This run uses the ASAP7 PDK with modified .lib files. The gates' delay, capacitance and power values were changed, so the results differ from those of the original ASAP7. The other PDK files (.lef, .gds, wire RC) are unchanged.

$ cat src/rtl/note_player_pkg.sv
// Shared constants, state encoding and pitch helpers for the note player
// and its step lookup.
package note_player_pkg;

  localparam int NOTE_WIDTH     = 6;
  localparam int DURATION_WIDTH = 6;
  localparam int STEP_WIDTH     = 20;
  localparam int SAMPLE_RATE    = 48000;
  localparam int A4_NOTE        = 49;
  localparam int A4_FREQ        = 440;

  typedef enum logic {
    IDLE    = 1'b0,
    PLAYING = 1'b1
  } state_t;

  // 2^(s/12) scaled by 1e10, for one octave of semitone offsets
  function automatic logic [63:0] semitone_ratio(input int s);
    case (s)
      0:       return 64'd10000000000;
      1:       return 64'd10594630944;
      2:       return 64'd11224620483;
      3:       return 64'd11892071150;
      4:       return 64'd12599210499;
      5:       return 64'd13348398542;
      6:       return 64'd14142135624;
      7:       return 64'd14983070769;
      8:       return 64'd15874010520;
      9:       return 64'd16817928305;
      10:      return 64'd17817974363;
      default: return 64'd18877486254;
    endcase
  endfunction

endpackage

$ cat src/rtl/dffr.sv
// Plain register with asynchronous active-high clear.
module dffr #(
  parameter int WIDTH = 1
) (
  input  logic             clk,
  input  logic             reset,
  input  logic [WIDTH-1:0] d,
  output logic [WIDTH-1:0] q
);

  always_ff @(posedge clk or posedge reset) begin
    if (reset) q <= '0;
    else       q <= d;
  end

endmodule

$ cat src/rtl/note_player_step_rom.sv
// Combinational note-number to phase-step table, built from the equal-tempered
// pitch formula with A4 (note 49) at 440 Hz and a 48 kHz sample rate.
module note_player_step_rom
  import note_player_pkg::*;
(
  input  logic [NOTE_WIDTH-1:0] note,
  output logic [STEP_WIDTH-1:0] step
);

  // Note n sits (n-1)/12 octaves above note 1, which is four octaves below A4,
  // so the divisor starts 16x larger and halves once per octave.
  function automatic logic [STEP_WIDTH-1:0] calc_step(input int n);
    logic [63:0] num;
    logic [63:0] den;
    if (n == 0) return '0;
    num = 64'(A4_FREQ) * 64'(1 << STEP_WIDTH) * semitone_ratio((n - 1) % 12);
    den = (64'(SAMPLE_RATE) * 64'd10000000000 * 64'd16) >> ((n - 1) / 12);
    return STEP_WIDTH'((num + den / 2) / den);
  endfunction

  logic [STEP_WIDTH-1:0] rom [2**NOTE_WIDTH];

  for (genvar g = 0; g < 2**NOTE_WIDTH; g++) begin : gen_rom
    assign rom[g] = calc_step(g);
  end

  assign step = rom[note];

endmodule

$ cat src/rtl/note_player.sv
// Plays one note at a time from the sequencer: counts beats for its duration,
// pulses note_done at the end, and advances the phase accumulator on sample requests.
module note_player
  import note_player_pkg::*;
#(
  parameter int PHASE_WIDTH = STEP_WIDTH,
  parameter int INDEX_WIDTH = 10
) (
  input  logic                      clk,
  input  logic                      reset,
  input  logic                      play,
  input  logic                      new_note,
  input  logic [NOTE_WIDTH-1:0]     note,
  input  logic [DURATION_WIDTH-1:0] duration,
  input  logic                      activate,
  input  logic                      beat,
  input  logic                      generate_next_sample,
  output logic                      note_done,
  output logic [INDEX_WIDTH-1:0]    phase_index,
  output logic                      sample_valid,
  output logic                      rest,
  output logic                      note_active
);

  state_t                    state;
  state_t                    next_state;
  logic [0:0]                state_bits;
  logic [DURATION_WIDTH-1:0] beat_ctr;
  logic [DURATION_WIDTH-1:0] next_ctr;
  logic [PHASE_WIDTH-1:0]    phase;
  logic [PHASE_WIDTH-1:0]    next_phase;
  logic [NOTE_WIDTH-1:0]     note_q;
  logic                      activate_q;
  logic                      done_d;
  logic                      valid_d;
  logic [STEP_WIDTH-1:0]     step;

  note_player_step_rom u_step_rom (
    .note (note_q),
    .step (step)
  );

  dffr #(.WIDTH(1)) u_state_reg (
    .clk   (clk),
    .reset (reset),
    .d     (next_state),
    .q     (state_bits)
  );

  dffr #(.WIDTH(DURATION_WIDTH)) u_beat_ctr_reg (
    .clk   (clk),
    .reset (reset),
    .d     (next_ctr),
    .q     (beat_ctr)
  );

  dffr #(.WIDTH(PHASE_WIDTH)) u_phase_reg (
    .clk   (clk),
    .reset (reset),
    .d     (next_phase),
    .q     (phase)
  );

  assign state = state_t'(state_bits);

  // A load overrides everything else in its cycle; a zero-length note
  // finishes on its first PLAYING cycle without waiting for a beat.
  always_comb begin
    next_state = state;
    next_ctr   = beat_ctr;
    next_phase = phase;
    done_d     = 1'b0;
    valid_d    = 1'b0;
    if (play) begin
      valid_d = generate_next_sample;
      if (new_note) begin
        next_state = PLAYING;
        next_ctr   = duration;
        next_phase = '0;
      end else if (state == PLAYING) begin
        if (beat_ctr == '0) begin
          done_d     = 1'b1;
          next_state = IDLE;
        end else if (beat) begin
          next_ctr = beat_ctr - DURATION_WIDTH'(1);
          if (beat_ctr == DURATION_WIDTH'(1)) begin
            done_d     = 1'b1;
            next_state = IDLE;
          end
        end
        if (generate_next_sample && note_q != '0)
          next_phase = phase + PHASE_WIDTH'(step);
      end
    end
  end

  always_ff @(posedge clk or posedge reset) begin
    if (reset) begin
      note_q       <= '0;
      activate_q   <= 1'b0;
      note_done    <= 1'b0;
      sample_valid <= 1'b0;
    end else begin
      note_done    <= done_d;
      sample_valid <= valid_d;
      if (play && new_note) begin
        note_q     <= note;
        activate_q <= activate;
      end
    end
  end

  assign phase_index = phase[PHASE_WIDTH-1 -: INDEX_WIDTH];
  assign rest        = (state == IDLE) || (note_q == '0);
  assign note_active = (state == PLAYING) && activate_q;

endmodule

$ cat config.mk
export PLATFORM = asap7
export DESIGN_NAME = note_player
export DESIGN_NICKNAME = d
export VERILOG_FILES = /design/src/rtl/note_player_pkg.sv /design/src/rtl/dffr.sv /design/src/rtl/note_player_step_rom.sv /design/src/rtl/note_player.sv
export SDC_FILE = /design/constraint.sdc
export NUM_CORES = 1
export LEC_CHECK = 0
export BUFFER_PORTS_ARGS = -buffer_cell BUFx2_ASAP7_75t_R
export CORE_UTILIZATION = 60
export CORNER = TC
export DETAILED_ROUTE_END_ITERATION = 10
export GPL_TIMING_DRIVEN = 0
export PLACE_DENSITY = 0.81
export SYNTH_ARGS = -nofsm -noshare
export SYNTH_HDL_FRONTEND = slang
export SYNTH_SLANG_ARGS = --single-unit
export TC_NLDM_LIB_FILES = /design/modified/asap7sc7p5t_AO_RVT_TT_nldm_211120.lib /design/modified/asap7sc7p5t_INVBUF_RVT_TT_nldm_220122.lib /design/modified/asap7sc7p5t_OA_RVT_TT_nldm_211120.lib /design/modified/asap7sc7p5t_SIMPLE_RVT_TT_nldm_211120.lib /design/modified/asap7sc7p5t_SEQ_RVT_TT_nldm_220123.lib
export TNS_END_PERCENT = 10
$ cat constraint.sdc
# times in ps, capacitances in fF
create_clock -name clk -period 430 [get_ports clk]
set_clock_uncertainty 20 [all_clocks]
set_input_delay 86 -clock clk [delete_from_list [all_inputs] [get_ports clk]]
set_output_delay 86 -clock clk [all_outputs]
set_load 2 [all_outputs]
$ cat asap7_excerpts/config.mk
# Some lines of asap7/config.mk
# A value set with ?= is a default, which the design's own settings replace.
export DONT_USE_CELLS          = *x1p*_ASAP7* *xp*_ASAP7*
export DONT_USE_CELLS          += SDF* ICG*
export IO_PLACER_H             ?= M4
export IO_PLACER_V             ?= M5
export PLACE_DENSITY ?= 0.60
export MIN_ROUTING_LAYER       ?= M2
export MIN_CLK_ROUTING_LAYER   ?= M4
export MAX_ROUTING_LAYER       ?= M7
$ cat asap7_excerpts/tech.lef
# Some lines of asap7/lef/asap7_tech_1x_201209.lef
LAYER M2
  TYPE ROUTING ;
  DIRECTION HORIZONTAL ;
  WIDTH 0.018 ;
  PITCH 0.045 0.036 ;
END M2
LAYER M3
  TYPE ROUTING ;
  DIRECTION VERTICAL ;
  PITCH 0.036 ;
  WIDTH 0.018 ;
END M3
LAYER M4
  TYPE ROUTING ;
  DIRECTION HORIZONTAL ;
  PITCH 0.048 ;
  WIDTH 0.024 ;
END M4
LAYER M5
  TYPE ROUTING ;
  DIRECTION VERTICAL ;
  PITCH 0.048 ;
  WIDTH 0.024 ;
END M5
LAYER M6
  TYPE ROUTING ;
  DIRECTION HORIZONTAL ;
  PITCH 0.064 ;
  WIDTH 0.032 ;
END M6
LAYER M7
  TYPE ROUTING ;
  DIRECTION VERTICAL ;
  PITCH 0.064 ;
  WIDTH 0.032 ;
  TYPE ROUTING ;
  DIRECTION VERTICAL ;
END M7
# Some lines of asap7/lef/asap7sc7p5t_28_R_1x_220121a.lef
SITE asap7sc7p5t
  CLASS CORE ;
  SIZE 0.054 BY 0.270 ;
END asap7sc7p5t
$ cat asap7_excerpts/setRC.tcl
# Some lines of asap7/setRC.tcl
# kohm/um and fF/um, for estimates until the routed wires are extracted.
set_layer_rc -layer M2 -resistance 4.62311E-02 -capacitance 1.84542E-01
set_layer_rc -layer M3 -resistance 3.63251E-02 -capacitance 1.53955E-01
set_layer_rc -layer M4 -resistance 2.03083E-02 -capacitance 1.89434E-01
set_layer_rc -layer M5 -resistance 1.93005E-02 -capacitance 1.71593E-01
set_layer_rc -layer M6 -resistance 1.18619E-02 -capacitance 1.76146E-01
set_layer_rc -layer M7 -resistance 1.25311E-02 -capacitance 1.47030E-01
set_wire_rc -signal -resistance 3.23151E-02 -capacitance 1.73323E-01
set_wire_rc -clock -resistance 5.13971E-02 -capacitance 1.44549E-01
$ cat asap7_excerpts/modified/cells.lib
/* modified .lib: these are not the original PDK's values */
/* Excerpt of the modified library that the flow read. It holds, for a selection of cell families,
   the type with the most instances after synthesis of the first run. Some cells of the worst setup
   path after layout of the first run are included. Delay tables are given for some arcs of that
   path, cut to the rows and columns near its slews and loads. Where several tables fit an arc's
   edges, the slowest sets its delay; tables that set no delay on this path are left out. Further
   tables are examples, with their first few index points only. All files have the units and
   conditions of the first. Other cells, attributes and tables are omitted. */
/* /design/modified/asap7sc7p5t_AO_RVT_TT_nldm_211120.lib (modified) */
library (asap7sc7p5t_AO_RVT_TT_nldm_211120) {
  delay_model : table_lookup;
  capacitive_load_unit (1,ff);
  leakage_power_unit : "1pW";
  time_unit : "1ps";
  voltage_unit : "1V";
  input_threshold_pct_fall : 50;
  input_threshold_pct_rise : 50;
  nom_voltage : 0.7;
  output_threshold_pct_fall : 50;
  output_threshold_pct_rise : 50;
  slew_lower_threshold_pct_fall : 10;
  slew_lower_threshold_pct_rise : 10;
  slew_upper_threshold_pct_fall : 90;
  slew_upper_threshold_pct_rise : 90;
  lu_table_template (delay_template_7x7_x1) {
    variable_1 : input_net_transition;
    variable_2 : total_output_net_capacitance;
  }
  power_lut_template (power_template_7x7_x1) {
    variable_1 : input_transition_time;
    variable_2 : total_output_net_capacitance;
  }
  cell (AO211x2_ASAP7_75t_R) {
    area : 0.23328;
    pin (Y) {
      direction : output;
      function : "(A1 * A2) + (B) + (C)";
      timing () {
        related_pin : "A2";
        timing_sense : positive_unate;
        timing_type : combinational;
        cell_fall (delay_template_7x7_x1) {
          index_1 ("5, 10, 20");
          index_2 ("1.44, 2.88");
          values ( \
            "12.9318, 14.8005", \
            "13.6303, 15.5023", \
            "14.812, 16.681" \
          );
        }
      }
    }
    pin (A1) {
      direction : input;
      capacitance : 1.01321;
    }
    pin (A2) {
      direction : input;
      capacitance : 0.954677;
    }
    pin (B) {
      direction : input;
      capacitance : 0.91855;
    }
    pin (C) {
      direction : input;
      capacitance : 0.963053;
    }
  }
  cell (AO21x1_ASAP7_75t_R) {
    area : 0.08748;
    leakage_power () {
      value : 61.8798;
    }
    pin (Y) {
      direction : output;
      function : "(A1 * A2) + (B)";
      internal_power () {
        related_pin : "B";
        when : "(!A1 * !A2)";
        rise_power (power_template_7x7_x1) {
          index_1 ("5, 10, 20");
          index_2 ("0.72, 1.44");
          values ( \
            "0.158683, 0.165048", \
            "0.152152, 0.158157", \
            "0.145753, 0.150814" \
          );
        }
      }
    }
    pin (A1) {
      direction : input;
      capacitance : 0.622748;
    }
    pin (A2) {
      direction : input;
      capacitance : 0.638422;
    }
    pin (B) {
      direction : input;
      capacitance : 0.639225;
    }
  }
}
/* /design/modified/asap7sc7p5t_INVBUF_RVT_TT_nldm_220122.lib (modified) */
library (asap7sc7p5t_INVBUF_RVT_TT_nldm_211120) {
  lu_table_template (delay_template_7x7_x1) {
    variable_1 : input_net_transition;
    variable_2 : total_output_net_capacitance;
  }
  cell (BUFx2_ASAP7_75t_R) {
    area : 0.0729;
    leakage_power () {
      value : 81.8556;
    }
    pin (Y) {
      direction : output;
      function : "A";
      timing () {
        related_pin : "A";
        timing_sense : positive_unate;
        timing_type : combinational;
        cell_fall (delay_template_7x7_x1) {
          index_1 ("20, 40");
          index_2 ("5.76, 11.52");
          values ( \
            "20.4899, 26.7496", \
            "24.7716, 30.991" \
          );
        }
      }
    }
    pin (A) {
      direction : input;
      capacitance : 0.464823;
    }
  }
  cell (INVx1_ASAP7_75t_R) {
    area : 0.04374;
    leakage_power () {
      value : 28.6489;
    }
    pin (Y) {
      direction : output;
      function : "!A";
      timing () {
        related_pin : "A";
        timing_sense : negative_unate;
        timing_type : combinational;
        cell_fall (delay_template_7x7_x1) {
          index_1 ("20, 40, 80");
          index_2 ("0.72, 1.44, 2.88, 5.76, 11.52");
          values ( \
            "9.19655, 12.1706, 16.7455, 25.2043, 42.2231", \
            "12.0748, 16.2186, 22.3707, 31.8946, 48.8261", \
            "15.7953, 21.5833, 30.2089, 42.8997, 61.9129" \
          );
        }
      }
    }
    pin (A) {
      direction : input;
      capacitance : 0.576533;
    }
  }
}
/* /design/modified/asap7sc7p5t_OA_RVT_TT_nldm_211120.lib (modified) */
library (asap7sc7p5t_OA_RVT_TT_nldm_211120) {
  lu_table_template (delay_template_7x7_x1) {
    variable_1 : input_net_transition;
    variable_2 : total_output_net_capacitance;
  }
  power_lut_template (power_template_7x7_x1) {
    variable_1 : input_transition_time;
    variable_2 : total_output_net_capacitance;
  }
  cell (OA21x2_ASAP7_75t_R) {
    area : 0.10206;
    leakage_power () {
      value : 154.705;
    }
    pin (Y) {
      direction : output;
      function : "(A1 * B) + (A2 * B)";
      internal_power () {
        related_pin : "B";
        when : "(!A1 * A2)";
        rise_power (power_template_7x7_x1) {
          index_1 ("5, 10, 20");
          index_2 ("1.44, 2.88");
          values ( \
            "0.168199, 0.176327", \
            "0.164614, 0.172497", \
            "0.160561, 0.164211" \
          );
        }
      }
    }
    pin (A1) {
      direction : input;
      capacitance : 0.515856;
    }
    pin (A2) {
      direction : input;
      capacitance : 0.543949;
    }
    pin (B) {
      direction : input;
      capacitance : 0.532568;
    }
  }
  cell (OA33x2_ASAP7_75t_R) {
    area : 0.1458;
    pin (Y) {
      direction : output;
      function : "(A1 * B1) + (A1 * B2) + (A1 * B3) + (A2 * B1) + (A2 * B2) + (A2 * B3) + (A3 * B1) + (A3 * B2) + (A3 * B3)";
      timing () {
        related_pin : "B3";
        timing_sense : positive_unate;
        timing_type : combinational;
        when : "(A1 * !A2 * !A3 * !B1 * !B2)";
        cell_fall (delay_template_7x7_x1) {
          index_1 ("10, 20");
          index_2 ("1.44, 2.88, 5.76");
          values ( \
            "21.1667, 23.8637, 27.9794", \
            "22.5881, 25.2555, 29.3959" \
          );
        }
      }
    }
    pin (A1) {
      direction : input;
      capacitance : 0.47965;
    }
    pin (A2) {
      direction : input;
      capacitance : 0.451822;
    }
    pin (A3) {
      direction : input;
      capacitance : 0.51191;
    }
    pin (B1) {
      direction : input;
      capacitance : 0.510442;
    }
    pin (B2) {
      direction : input;
      capacitance : 0.492414;
    }
    pin (B3) {
      direction : input;
      capacitance : 0.544113;
    }
  }
}
/* /design/modified/asap7sc7p5t_SIMPLE_RVT_TT_nldm_211120.lib (modified) */
library (asap7sc7p5t_SIMPLE_RVT_TT_nldm_211120) {
  lu_table_template (delay_template_7x7_x1) {
    variable_1 : input_net_transition;
    variable_2 : total_output_net_capacitance;
  }
  cell (AND2x2_ASAP7_75t_R) {
    area : 0.08748;
    pin (Y) {
      direction : output;
      function : "(A * B)";
      timing () {
        related_pin : "A";
        timing_sense : positive_unate;
        timing_type : combinational;
        cell_fall (delay_template_7x7_x1) {
          index_1 ("20, 40");
          index_2 ("1.44, 2.88");
          values ( \
            "18.5563, 20.828", \
            "23.4039, 25.741" \
          );
        }
      }
    }
    pin (A) {
      direction : input;
      capacitance : 0.531659;
    }
    pin (B) {
      direction : input;
      capacitance : 0.578954;
    }
  }
  cell (AND3x1_ASAP7_75t_R) {
    area : 0.08748;
    leakage_power () {
      value : 57.4332;
    }
    pin (Y) {
      direction : output;
      function : "(A * B * C)";
    }
    pin (A) {
      direction : input;
      capacitance : 0.648731;
    }
    pin (B) {
      direction : input;
      capacitance : 0.608317;
    }
    pin (C) {
      direction : input;
      capacitance : 0.607519;
    }
  }
  cell (MAJx2_ASAP7_75t_R) {
    area : 0.13122;
    leakage_power () {
      value : 155.346;
    }
    pin (Y) {
      direction : output;
      function : "(A * B) + (A * C) + (B * C)";
      timing () {
        related_pin : "B";
        timing_sense : positive_unate;
        timing_type : combinational;
        when : "(A * !C)";
        cell_fall (delay_template_7x7_x1) {
          index_1 ("5, 10, 20");
          index_2 ("1.44, 2.88, 5.76");
          values ( \
            "16.1287, 18.1284, 21.409", \
            "16.8147, 18.7949, 22.0694", \
            "18.4168, 20.407, 23.6734" \
          );
        }
      }
    }
    pin (A) {
      direction : input;
      capacitance : 0.537856;
    }
    pin (B) {
      direction : input;
      capacitance : 1.01494;
    }
    pin (C) {
      direction : input;
      capacitance : 0.863109;
    }
  }
  cell (NAND2x1_ASAP7_75t_R) {
    area : 0.08748;
    leakage_power () {
      value : 59.3031;
    }
    pin (Y) {
      direction : output;
      function : "(!A) + (!B)";
      timing () {
        related_pin : "A";
        timing_sense : negative_unate;
        timing_type : combinational;
        cell_rise (delay_template_7x7_x1) {
          index_1 ("5, 10, 20");
          index_2 ("0.72, 1.44");
          values ( \
            "7.47151, 9.60574", \
            "8.7066, 10.9109", \
            "11.3405, 13.5032" \
          );
        }
      }
    }
    pin (A) {
      direction : input;
      capacitance : 1.13871;
    }
    pin (B) {
      direction : input;
      capacitance : 1.13888;
    }
  }
  cell (NOR2x1_ASAP7_75t_R) {
    area : 0.08748;
    leakage_power () {
      value : 49.2377;
    }
    pin (Y) {
      direction : output;
      function : "(!A * !B)";
      timing () {
        related_pin : "A";
        timing_sense : negative_unate;
        timing_type : combinational;
        cell_rise (delay_template_7x7_x1) {
          index_1 ("5, 10, 20");
          index_2 ("0.72, 1.44, 2.88");
          values ( \
            "7.21701, 9.39869, 13.6966", \
            "8.38622, 10.5851, 14.9054", \
            "10.2426, 12.6894, 17.0329" \
          );
        }
      }
    }
    pin (A) {
      direction : input;
      capacitance : 0.871183;
    }
    pin (B) {
      direction : input;
      capacitance : 0.884947;
    }
  }
  cell (OR3x1_ASAP7_75t_R) {
    area : 0.08748;
    leakage_power () {
      value : 94.835;
    }
    pin (Y) {
      direction : output;
      function : "(A) + (B) + (C)";
      timing () {
        related_pin : "A";
        timing_sense : positive_unate;
        timing_type : combinational;
        cell_fall (delay_template_7x7_x1) {
          index_1 ("5, 10, 20");
          index_2 ("1.44, 2.88");
          values ( \
            "25.5261, 30.6939", \
            "26.4317, 31.583", \
            "28.9213, 34.0663" \
          );
        }
      }
    }
    pin (A) {
      direction : input;
      capacitance : 0.715726;
    }
    pin (B) {
      direction : input;
      capacitance : 0.669205;
    }
    pin (C) {
      direction : input;
      capacitance : 0.669551;
    }
  }
  cell (TIEHIx1_ASAP7_75t_R) {
    area : 0.04374;
    leakage_power () {
      value : 0.57871;
    }
    pin (H) {
      direction : output;
      function : "1";
    }
  }
  cell (XNOR2x1_ASAP7_75t_R) {
    area : 0.17496;
    pin (Y) {
      direction : output;
      function : "(A * B) + (!A * !B)";
      timing () {
        related_pin : "B";
        timing_sense : negative_unate;
        timing_type : combinational;
        when : "!A";
        cell_rise (delay_template_7x7_x1) {
          index_1 ("5, 10");
          index_2 ("0.72, 1.44, 2.88");
          values ( \
            "8.2006, 10.5601, 15.1556", \
            "9.31727, 11.6869, 16.3015" \
          );
        }
      }
    }
    pin (A) {
      direction : input;
      capacitance : 1.26123;
    }
    pin (B) {
      direction : input;
      capacitance : 1.25857;
    }
  }
  cell (XNOR2x2_ASAP7_75t_R) {
    area : 0.16038;
    leakage_power () {
      value : 139.557;
    }
    pin (Y) {
      direction : output;
      function : "(A * B) + (!A * !B)";
    }
    pin (A) {
      direction : input;
      capacitance : 0.807304;
    }
    pin (B) {
      direction : input;
      capacitance : 0.780489;
    }
  }
}
/* /design/modified/asap7sc7p5t_SEQ_RVT_TT_nldm_220123.lib (modified) */
library (asap7sc7p5t_SEQ_RVT_TT_nldm_220123) {
  lu_table_template (delay_template_7x7) {
    variable_1 : input_net_transition;
    variable_2 : total_output_net_capacitance;
  }
  power_lut_template (passive_power_template_7x1) {
    variable_1 : input_transition_time;
  }
  cell (DFFASRHQNx1_ASAP7_75t_R) {
    area : 0.37908;
    leakage_power () {
      value : 277.013;
    }
    pin (QN) {
      direction : output;
      function : "IQN";
      timing () {
        related_pin : "CLK";
        timing_sense : non_unate;
        timing_type : rising_edge;
        cell_rise (delay_template_7x7) {
          index_1 ("20, 40");
          index_2 ("2.88, 5.76");
          values ( \
            "58.8789, 70.7255", \
            "63.5611, 75.4111" \
          );
        }
      }
    }
    pin (CLK) {
      direction : input;
      capacitance : 0.45827;
      internal_power () {
        when : "(!D * !RESETN * !SETN * !QN)";
        rise_power (passive_power_template_7x1) {
          index_1 ("5, 10");
          values ( \
            "0.301726, 0.298442" \
          );
        }
      }
    }
    pin (D) {
      direction : input;
      capacitance : 0.556062;
    }
    pin (RESETN) {
      direction : input;
      capacitance : 0.732392;
    }
    pin (SETN) {
      direction : input;
      capacitance : 1.06866;
    }
    ff (IQN,IQNN) {
      clear : "!SETN";
      clocked_on : "CLK";
      next_state : "!D";
      preset : "!RESETN";
    }
  }
}
Results with the modified .lib:
Cells and area after synthesis of the first run, for the excerpt's cell types:

Instances and area
* AO21x1: count 71, area of all instances 6.211 µm²
* DFFASRHQNx1: count 36, area of all instances 13.647 µm²
* BUFx2: count 36, area of all instances 2.624 µm²
* INVx1: count 36, area of all instances 1.575 µm²
* OA21x2: count 35, area of all instances 3.572 µm²
* NAND2x1: count 34, area of all instances 2.974 µm²
* AND3x1: count 33, area of all instances 2.887 µm²
* OR3x1: count 29, area of all instances 2.537 µm²
* AND2x2: count 27, area of all instances 2.362 µm²
* XNOR2x2: count 18, area of all instances 2.887 µm²
* NOR2x1: count 17, area of all instances 1.487 µm²
* MAJx2: count 8, area of all instances 1.050 µm²
* XNOR2x1: count 5, area of all instances 0.875 µm²
* AO211x2: count 2, area of all instances 0.467 µm²
* OA33x2: count 1, area of all instances 0.146 µm²
* TIEHIx1: count 1, area of all instances 0.044 µm²
* other types (33): count 168, area of all instances 20.558 µm²
* total: count 557, area of all instances 65.902 µm²

Slew, load and delay along the final worst setup path of the first run:

Loads are pin plus wire capacitance. Wire resistance can move a delay away from a plain table lookup.

* path kind: reg-to-reg
* launch clock arrival: 33.2 ps

Arc by arc
* DFFASRHQNx1: arc CLK to QN, edge in and out rise to rise, input wire delay 0.0 ps, slew at the input 22.4 ps, load 3.63 fF, arc delay 62.3 ps, output arrival 95.6 ps
* INVx1: arc A to Y, edge in and out rise to fall, input wire delay 0.5 ps, slew at the input 39.4 ps, load 5.93 fF, arc delay 31.6 ps, output arrival 127.6 ps
* BUFx3: arc A to Y, edge in and out fall to fall, input wire delay 1.5 ps, slew at the input 44.1 ps, load 10.42 fF, arc delay 25.1 ps, output arrival 154.2 ps
* BUFx2: arc A to Y, edge in and out fall to fall, input wire delay 2.2 ps, slew at the input 21.1 ps, load 7.99 fF, arc delay 22.6 ps, output arrival 179.0 ps
* AND2x2: arc A to Y, edge in and out fall to fall, input wire delay 1.5 ps, slew at the input 22.0 ps, load 1.71 fF, arc delay 19.4 ps, output arrival 199.9 ps
* OR3x1: arc A to Y, edge in and out fall to fall, input wire delay 0.1 ps, slew at the input 8.1 ps, load 2.45 fF, arc delay 29.6 ps, output arrival 229.6 ps
* FAx1: arc B to CON, edge in and out fall to rise, input wire delay 0.3 ps, slew at the input 21.0 ps, load 1.57 fF, arc delay 18.1 ps, output arrival 248.0 ps
* INVx1: arc A to Y, edge in and out rise to fall, input wire delay 0.1 ps, slew at the input 27.7 ps, load 1.10 fF, arc delay 12.1 ps, output arrival 260.2 ps
* MAJx2: arc B to Y, edge in and out fall to fall, input wire delay 0.1 ps, slew at the input 13.0 ps, load 2.26 fF, arc delay 18.3 ps, output arrival 278.5 ps
* AO221x1: arc C to Y, edge in and out fall to fall, input wire delay 0.4 ps, slew at the input 9.2 ps, load 1.71 fF, arc delay 18.9 ps, output arrival 297.8 ps
* AO211x2: arc A2 to Y, edge in and out fall to fall, input wire delay 0.1 ps, slew at the input 10.4 ps, load 1.43 fF, arc delay 13.6 ps, output arrival 311.5 ps
* AO221x1: arc A1 to Y, edge in and out fall to fall, input wire delay 0.2 ps, slew at the input 5.8 ps, load 2.01 fF, arc delay 18.8 ps, output arrival 330.5 ps
* AO21x1: arc A1 to Y, edge in and out fall to fall, input wire delay 0.2 ps, slew at the input 11.7 ps, load 2.49 fF, arc delay 15.3 ps, output arrival 346.0 ps
* OA33x2: arc B3 to Y, edge in and out fall to fall, input wire delay 0.4 ps, slew at the input 12.1 ps, load 1.42 fF, arc delay 21.4 ps, output arrival 367.7 ps
* XNOR2x1: arc B to Y, edge in and out fall to rise, input wire delay 0.1 ps, slew at the input 9.6 ps, load 0.72 fF, arc delay 9.2 ps, output arrival 377.0 ps
* AND2x2: arc B to Y, edge in and out rise to rise, input wire delay 0.1 ps, slew at the input 12.7 ps, load 0.70 fF, arc delay 14.6 ps, output arrival 391.7 ps

* arrival: 391.8 ps
* required time: 431.3 ps
* slack: 39.5 ps

Results with the modified .lib:
==> impl_metrics.py, run 1 <==
metrics = {
    "pwr": {
        "power_density_mw_per_mm2": 10300,
        "total_power_mw": 0.747,
        "vdd_drop_max_mv": 4.30,
        "p_clk_frac": 0.078,
        "p_seq_frac": 0.189,
        "combinationalPowerShare": 0.733,
        "power.switching_mw": 0.290,
        "p_sw_frac": 0.388,
        "internal-power_mw": 0.458,
        "p_leak_nw": 39.1,
    },
    "critical_path": {
        "cp_max_fo": 10,
        "cp-end-kind": "flop",
        "critPathArrivalTime_ps": 392,
        "cp.required_ps": 431,
        "path_class": "flop to flop",
        "worst_r2r_path_depth": 15,
        "timing.rr.start": "note_q[4]",
        "worstSetupStartpointType": "flop",
        "r2r-end": "u_phase_reg.q[18]",
        "r2r_slack_ps": 39,
    },
    "sta": {
        "rsz0062_at_grt": "false",
        "relSlewSlack": 0.142,
        "fmax_ghz": 2.56,
        "tightest_slew_ps": 274,
        "hold_viol": 0,
        "fin_crit_sh": 0.908,
        "slew_violations": 0,
        "final.min_clock_period_ps": 391,
        "setup_viol": 0,
        "fin_setup_tns_ps": 0,
    },
    "detailed_routing": {
        "wl_per_cell_um": 2.22,
        "vias_per_cell": 8.05,
        "wl_mm": 1.57,
        "vias": 5686,
        "drc_errors": 0,
        "ant_nets": 0,
        "firstDrtPassIters": 5,
        "drt_iter0_drc": 181,
    },
    "synthesis": {
        "async_flop_share": 1.00,
        "syn_inst": 557,
        "synth_cell_types": 49,
        "yosysWarnings": 1,
        "synth.ff_latch_count": 36,
        "seq_area_frac_synth": 0.207,
        "synth-main-ff-cell": "DFFASRHQNx1",
        "syn_area_um2": 65.9,
        "avgSynthCellArea_um2": 0.118,
    },
    "die": {
        "row_count": 38,
        "die_h_um": 12.5,
        "coreArea_um2": 107,
        "start_util": 0.616,
        "dieArea_um2": 156,
        "fp.dieW_um": 12.5,
        "num_io_pins": 33,
    },
    "job": {
        "cap_violations": 0,
    },
    "cts": {
        "postCtsResizedCells": 0,
        "clockBufferDepth": 2,
        "cts_root_buf": "BUFx2",
        "cts_hold_buf": 0,
        "h-tree-depth": 2,
        "clkLatencyLatePin_ps": 34,
        "cts_setup_buffers": 0,
        "path_clk_slew_ps": 22,
        "clock_sinks": 36,
        "cts_tree": "built",
        "cts_made_buffers": 5,
    },
    "hold_path": {
        "min_path_cells": 1,
        "min_from": "u_state_reg.q",
        "holdPathEnd": "u_state_reg.q",
        "hold_class": "flop to flop",
    },
    "global_route": {
        "grt_start_max_net_pins": 37,
        "grt_util_all_layers": 0.123,
        "grt_overflow": 0,
        "grt_pass1_vias": 5033,
        "grt_pass1_wl_mm": 2.45,
    },
    "cells_and_area": {
        "final_nets": 649,
        "utilization": 0.678,
        "final_cells": 706,
        "layout_common_cells": "BUFx2, AO21x1, INVx1, DFFASRHQNx1, TIEHIx1",
        "antennaDiodeCount": 0,
        "mostFrequentLayoutCell": "BUFx2",
        "drive_gt1_frac": 0.387,
        "areaGrowthSynthToFinish_pct": 9.93,
    },
    "place": {
        "io_buffers": 30,
        "dp.final_hpwl_mm": 1.20,
        "dpl.cell_count": 698,
        "place_congestion": 0.563,
    },
    "status": {
        "outcome": "complete, no violations",
    },
}
==> per-layer routing <==
metal | up-vias | global-route usage | routed length [µm]
M2 | 3059 | 0.279 | 499
M3 | 496 | 0.273 | 822
M4 | 46 | 0.0246 | 218
M7 | - | 0 | 0
M5 | 0 | 0.0176 | 30
M1 | 2085 | - | -
M6 | 0 | 0 | 0
==> worst max path at each step <==
stage          startpoint                 to
3_3_place_gp    note_q[4]  u_phase_reg.q[18]
4_1_cts         note_q[4]  u_phase_reg.q[18]
2_1_floorplan   note_q[4]  u_phase_reg.q[18]
6_report        note_q[4]  u_phase_reg.q[18]
3_5_place_dp    note_q[4]  u_phase_reg.q[18]
5_1_grt         note_q[4]  u_phase_reg.q[18]
==> power groups by stage <==
stage | registers, mW | clock network (mW) | logic (mW)
floorplan | 0.140 | 0 | 0.490
global placement | 0.142 | 0 | 0.536
detailed placement | 0.143 | 0 | 0.542
CTS | 0.141 | 0.0582 | 0.543
global route | 0.142 | 0.0609 | 0.563
finish | 0.141 | 0.0586 | 0.548
==> metrics by stage <==
step,setup WS [ps],hold WS (ps),instance area (µm²)
after floorplan,77.4,27.7,67.4
after global placement,48.9,31.7,71.8
after detailed placement,48.8,31.9,71.8
after CTS,44.5,31.2,72.4
after global routing,32.4,33.2,72.4
final,39.5,31.2,72.4
==> cell families after synthesis <==
| kind of cell | synth area share |
|---|---|
| AO/OA/AOI/OAI | 0.337 |
| AND/OR/NAND/NOR | 0.262 |
| buffers and inverters | 0.106 |
| flip-flops | 0.207 |
| XOR/XNOR | 0.0692 |
| adder cells (fa/ha/maj) | 0.0190 |
| other | 0.000664 |
==> area by class of cell <==
class                      count  area (µm²)
fill                         578        34.5
tap                           76        2.22
tie                           36        1.57
timing repair buffer          30        2.19
clock buffer                   7       0.510
buffer                        59        5.16
clock inverter                 1       0.102
inverter                      40        1.81
multi-input combinational    421        45.2
sequential                    36        13.6
==> worst max-delay path, cell delays in order, from the launching register on <==
cell and delay, ps:
DFFASRHQNx1 62, INVx1 32, BUFx3 25, BUFx2 23
AND2x2 19, OR3x1 30, FAx1 18, INVx1 12
MAJx2 18, AO221x1 19, AO211x2 14, AO221x1 19
AO21x1 15, OA33x2 21, XNOR2x1 9, AND2x2 15
==> synth_stat cells (2+ instances only) <==
master	instances	area, µm²
AND2x2	27	2.36
AND2x4	3	0.437
AND3x1	33	2.89
AND4x1	6	0.612
AND5x1	3	0.350
AO211x2	2	0.467
AO21x1	71	6.21
AO221x1	18	2.62
AO22x1	6	0.787
AO32x1	13	1.52
AOI21x1	5	0.583
BUFx2	36	2.62
BUFx3	15	1.31
BUFx4f	2	0.233
BUFx6f	5	0.729
DFFASRHQNx1	36	13.6
INVx1	36	1.57
INVx2	4	0.233
MAJx2	8	1.05
NAND2x1	34	2.97
NAND3x1	2	0.321
NOR2x1	17	1.49
NOR2x2	2	0.292
NOR3x1	3	0.481
OA211x2	14	1.63
OA21x2	35	3.57
OA31x2	3	0.656
OAI21x1	20	2.33
OAI22x1	2	0.292
OR2x2	19	1.66
OR3x1	29	2.54
OR4x1	5	0.510
OR5x1	2	0.233
XNOR2x1	5	0.875
XNOR2x2	18	2.89
XOR2x2	5	0.802
==> state kept, by name (all words and copies together), names as in the netlist <==
register	count
sample_valid	1
u_state_reg.q	1
u_phase_reg.q	20
note_q	6
u_beat_ctr_reg.q	6
note_done	1
activate_q	1
(Power assumes the default switching activity.)
==> inputs of run 2 (changes only) <==
HOLD_SLACK_MARGIN = 6.0   (was default)
SLEW_MARGIN = 20   (was default)
clock period = 440 ps   (was 430 ps; I/O delays follow)
Results with the modified .lib:
==> run 2 against run 1 <==
Sequential power about the same. Critical path depth unchanged. Worst hold slack improved by 0.75 ps. Die area unchanged. Critical path type unchanged.
==> impl_metrics.py, run 2 (synthesis results as in run 1) <==
metrics = {
    "cells_and_area": {
        "mostFrequentLayoutCell": "BUFx2",
        "utilization": 0.678,
        "seq_area_um2": 13.6,
        "areaGrowthSynthToFinish_pct": 9.96,
        "final_nets": 649,
        "drive_gt1_frac": 0.389,
        "largest_reg_flops": 20,
        "layout_common_cells": "BUFx2, AO21x1, DFFASRHQNx1, TIEHIx1",
        "reg.largest.list": "u_phase_reg.q: 20 flops, note_q: 6 flops, u_beat_ctr_reg.q: 6 flops",
        "multi_input_area_um2": 45.2,
        "fillers": 579,
        "antennaDiodeCount": 0,
        "regMostFlops": "u_phase_reg.q",
    },
    "pwr": {
        "power_density_mw_per_mm2": 10100,
        "p_leak_nw": 39.2,
        "total_power_mw": 0.730,
        "vdd_drop_max_mv": 3.97,
    },
    "critical_path": {
        "critPathArrivalTime_ps": 391,
        "crit_buf_inv": 4,
        "worst_path_largest_cell_delay_ps": 62,
        "path_class": "flop to flop",
        "worstSetupStartpointType": "flop",
        "cp-end-kind": "flop",
        "cp_max_fo": 10,
        "cp.required_ps": 441,
        "crit_chain": "INVx1 > BUFx3 > BUFx2 > AND2x2 > OR3x1 > FAx1 > INVx1 > MAJx2 > AO221x1 > AO211x2 > AO221x1 > AO21x1 > OA33x2 > XNOR2x1 > AND2x2",
        "cp-startpoint": "note_q[4]",
        "cpMaxStageDelayCell": "DFFASRHQNx1",
        "timing.critical_path.max_delay_family": "buffers and inverters",
        "timing.rr.start": "note_q[4]",
    },
    "sta": {
        "setup_slack_ps": 49.8,
        "relSlewSlack": 0.552,
        "fmax_ghz": 2.56,
        "setup_viol": 0,
        "fin_setup_tns_ps": 0,
        "hold_viol": 0,
        "rsz0062_at_grt": "false",
        "slew_violations": 0,
        "final.min_clock_period_ps": 390,
        "fin_crit_sh": 0.887,
        "tightest_slew_ps": 143,
    },
    "cts": {
        "cts_setup_buffers": 0,
        "cts_tree": "built",
        "clock_sinks": 36,
        "clockBufferDepth": 2,
        "path_clk_slew_ps": 23,
        "postCtsResizedCells": 0,
        "clkLatencyLatePin_ps": 34,
        "h-tree-depth": 2,
        "cts_root_buf": "BUFx2",
        "cts_made_buffers": 5,
        "cts_hold_buf": 0,
    },
    "job": {
        "cap_violations": 0,
    },
    "detailed_routing": {
        "drc_errors": 0,
        "ant_nets": 0,
        "vias": 5709,
        "drt_iter0_drc": 157,
        "firstDrtPassIters": 4,
        "vias_per_cell": 8.09,
        "wl_mm": 1.58,
        "wl_per_cell_um": 2.24,
    },
    "die": {
        "dieArea_um2": 156,
        "num_io_pins": 33,
        "fp.dieW_um": 12.5,
        "coreArea_um2": 107,
        "start_util": 0.616,
        "die_h_um": 12.5,
        "row_count": 38,
    },
    "hold_path": {
        "min_from": "u_state_reg.q",
        "hold_class": "flop to flop",
    },
    "global_route": {
        "grt_util_all_layers": 0.124,
        "grt_start_max_net_pins": 37,
        "grt_pass1_wl_mm": 2.46,
        "grt_overflow": 0,
        "grt_pass1_vias": 5029,
    },
    "place": {
        "dp.final_hpwl_mm": 1.19,
        "io_buffers": 30,
        "place_congestion": 0.563,
        "preCtsSetupSlack_ps": 58.3,
    },
    "status": {
        "outcome": "complete, no violations",
    },
}
==> run 2: cell types whose count changed in the layout (fill, tap and decap cells not counted) <==
cell | previous run | this run
INVx1 | 36 | 35
INVx2 | 4 | 5
==> run 2: power by group <==
part,switching (mW),internal [mW]
Combinational,0.228,0.308
Sequential,0.0214,0.116
Clock,0.0334,0.0234
==> run 2: area by class of cell <==
class	instances	share of cell area
plain buffers	59	0.0712
clock buffers	7	0.00704
clock inverters	1	0.00141
inverters	40	0.0252
multi-input cells	421	0.624
flip-flops and latches	36	0.188
well taps	76	0.0306
tie cells	36	0.0217
repair buffers	30	0.0302
==> run 2: per-stage QoR <==
stage	cells	area [µm²]	hold slack, ps
after floorplan	592	67.4	27.7
after global placement	698	71.8	31.7
after detailed placement	698	71.9	31.7
after CTS	706	72.5	31.2
after global routing	706	72.5	33.3
final	706	72.5	32.0
==> run 2: final timing paths <==
check                      depth (start not counted)                   to  slack (ps)
setup / recovery                                  15    u_phase_reg.q[18]          50
hold / removal                                     1        u_state_reg.q          32
setup reg to reg                                  15    u_phase_reg.q[18]          50
hold reg to reg                                    1        u_state_reg.q          32
max in group asynchronous                          2  u_beat_ctr_reg.q[5]         307
min in group asynchronous                          2    u_phase_reg.q[18]          62
==> run 2: per-layer routing <==
| metal | GRT usage | routed length [µm] |
|---|---|---|
| M6 | 0 | 0 |
| M5 | 0.0152 | 29 |
| M7 | 0 | 0 |
| M2 | 0.278 | 509 |
| M3 | 0.274 | 824 |
| M4 | 0.0288 | 217 |
==> inputs of run 3 (changes only) <==
clock period = 380 ps   (was 440 ps; I/O delays follow)
Results with the modified .lib:
==> run 3 against run 2 <==
Register-to-register slack worse by 44 ps. Sequential power is 15% higher. Global-route usage stayed put. Routed wire length is 1.1% higher. Combinational power is 17% higher. Clock power is 16% higher. Total power is 17% higher. Critical endpoint unchanged.
==> impl_metrics.py, run 3 (synthesis results as in run 1) <==
metrics = {
    "cells_and_area": {
        "areaGrowthSynthToFinish_pct": 11.1,
        "fillers": 578,
        "drive_gt1_frac": 0.400,
        "final_nets": 657,
        "largest_reg_flops": 20,
        "regMostFlops": "u_phase_reg.q",
        "layout_common_cells": "BUFx2, AO21x1, DFFASRHQNx1, TIEHIx1, OA21x2",
        "antennaDiodeCount": 0,
        "mostFrequentLayoutCell": "BUFx2",
        "multi_input_area_um2": 45.2,
        "seq_area_um2": 13.6,
        "reg.largest.list": "u_phase_reg.q: 20 flops, note_q: 6 flops, u_beat_ctr_reg.q: 6 flops",
    },
    "global_route": {
        "grt_start_max_net_pins": 37,
        "grt_util_all_layers": 0.124,
        "grt_overflow": 0,
        "grt_pass1_wl_mm": 2.46,
        "grt_pass1_vias": 5029,
    },
    "die": {
        "coreArea_um2": 107,
        "start_util": 0.616,
        "die_h_um": 12.5,
        "fp.dieW_um": 12.5,
        "dieArea_um2": 156,
        "num_io_pins": 33,
        "row_count": 38,
    },
    "critical_path": {
        "cp-startpoint": "note_q[3]",
        "cp_max_fo": 10,
        "r2r_slack_ps": 6,
        "cp.required_ps": 381,
        "path_class": "flop to flop",
        "cp-end-kind": "flop",
        "worstSetupStartpointType": "flop",
        "worst_r2r_path_depth": 17,
        "critPathArrivalTime_ps": 374,
        "r2r-end": "u_phase_reg.q[18]",
        "timing.rr.start": "note_q[3]",
    },
    "sta": {
        "tightest_slew_ps": 145,
        "relSlewSlack": 0.546,
        "fmax_ghz": 2.67,
        "final.min_clock_period_ps": 374,
        "hold_viol": 0,
        "setup_slack_ps": 6.06,
        "fin_crit_sh": 0.984,
        "setup_viol": 0,
        "slew_violations": 0,
    },
    "detailed_routing": {
        "drc_errors": 0,
        "wl_mm": 1.60,
        "vias_per_cell": 8.13,
        "vias": 5808,
        "drt_iter0_drc": 163,
        "wl_per_cell_um": 2.24,
        "ant_nets": 0,
        "firstDrtPassIters": 4,
    },
    "status": {
        "outcome": "complete, no violations",
    },
    "cts": {
        "clockBufferDepth": 2,
        "cts_tree": "built",
        "clock_sinks": 36,
        "cts_hold_buf": 0,
        "cts_made_buffers": 5,
        "cts_root_buf": "BUFx2",
        "clkLatencyLatePin_ps": 33,
        "h-tree-depth": 2,
        "path_clk_slew_ps": 24,
    },
    "place": {
        "place_congestion": 0.563,
        "dp.final_hpwl_mm": 1.19,
        "preCtsSetupSlack_ps": -1.68,
        "io_buffers": 30,
    },
    "pwr": {
        "combinationalPowerShare": 0.737,
        "power_density_mw_per_mm2": 11700,
        "vdd_drop_max_mv": 4.60,
        "total_power_mw": 0.854,
        "p_leak_nw": 39.8,
        "p_seq_frac": 0.186,
        "p_clk_frac": 0.077,
        "internal-power_mw": 0.525,
        "p_sw_frac": 0.385,
        "power.switching_mw": 0.329,
    },
    "hold_path": {
        "min_path_cells": 2,
        "hold_class": "primary input to flop",
        "min_from": "activate",
        "holdPathEnd": "activate_q",
    },
    "job": {
        "cap_violations": 0,
    },
}
run 3: power by group through the flow:
stage                     combinational (mW)  clock [mW]  sequential, mW
final                                  0.629      0.0657           0.159
after global routing                   0.646      0.0688           0.161
after CTS                              0.615      0.0660           0.159
after detailed placement               0.613           0           0.162
after global placement                 0.607           0           0.161
after floorplan                        0.555           0           0.158
run 3: worst max-delay path by stage:
stage,endpoint,depth (start not counted)
after detailed placement,u_phase_reg.q[18],15
final,u_phase_reg.q[18],17
after global routing,u_phase_reg.q[18],16
after global placement,u_phase_reg.q[18],15
after floorplan,u_phase_reg.q[18],15
after CTS,u_phase_reg.q[18],15
run 3: area by class of cell:
| cell class | count | share of cell area |
|---|---|---|
| multi-input combinational | 421 | 0.618 |
| timing repair buffer | 38 | 0.0394 |
| inverter | 40 | 0.0253 |
| buffer | 59 | 0.0713 |
| clock buffer | 7 | 0.00697 |
| tie | 36 | 0.0215 |
| clock inverter | 1 | 0.00139 |
| tap | 76 | 0.0303 |
| sequential | 36 | 0.186 |
run 3: critical path, stage by stage (launching register included):
cell	delay, ps
DFFASRHQNx1	50
BUFx6f	14
INVx2	13
BUFx2	24
AND3x1	18
OA21x2	13
OA21x2	14
OR3x1	30
FAx1	15
INVx1	12
MAJx2	18
AO221x1	19
AO211x2	14
AO221x1	19
AO21x1	15
OA33x2	21
XNOR2x1	9
AND2x2	15
run 3: metrics by stage:
stage          cells  hold WS, ps  cell area, µm²  setup TNS, ps   util
6_report         714         29.2            73.2              0  0.685
5_1_grt          714         26.9            73.2        -0.0664  0.685
4_1_cts          706         29.0            72.5              0  0.678
3_5_place_dp     698         31.7            71.9          -1.68  0.672
3_3_place_gp     698         31.7            71.8          -1.06  0.672
2_1_floorplan    592         27.7            67.4              0      -
run 3: timing repair:
action,4_1_cts,5_1_grt
endpoints found under the setup margin,1,1
pin swaps,0,3
endpoints found under the hold margin,0,0
gates resized for setup,1,3
setup buffers,0,8
gates cloned,0,0
run 3: routing by layer:
metal / vias to the layer above / track usage / routed length [µm] / share of wire
M7: - / 0 / 0 / 0
M1: 2100 / - / - / -
M3: 573 / 0.274 / 835 / 0.52
M4: 60 / 0.0288 / 231 / 0.14
M6: 0 / 0 / 1 / 0.00063
M5: 4 / 0.0152 / 31 / 0.019
M2: 3071 / 0.278 / 499 / 0.31
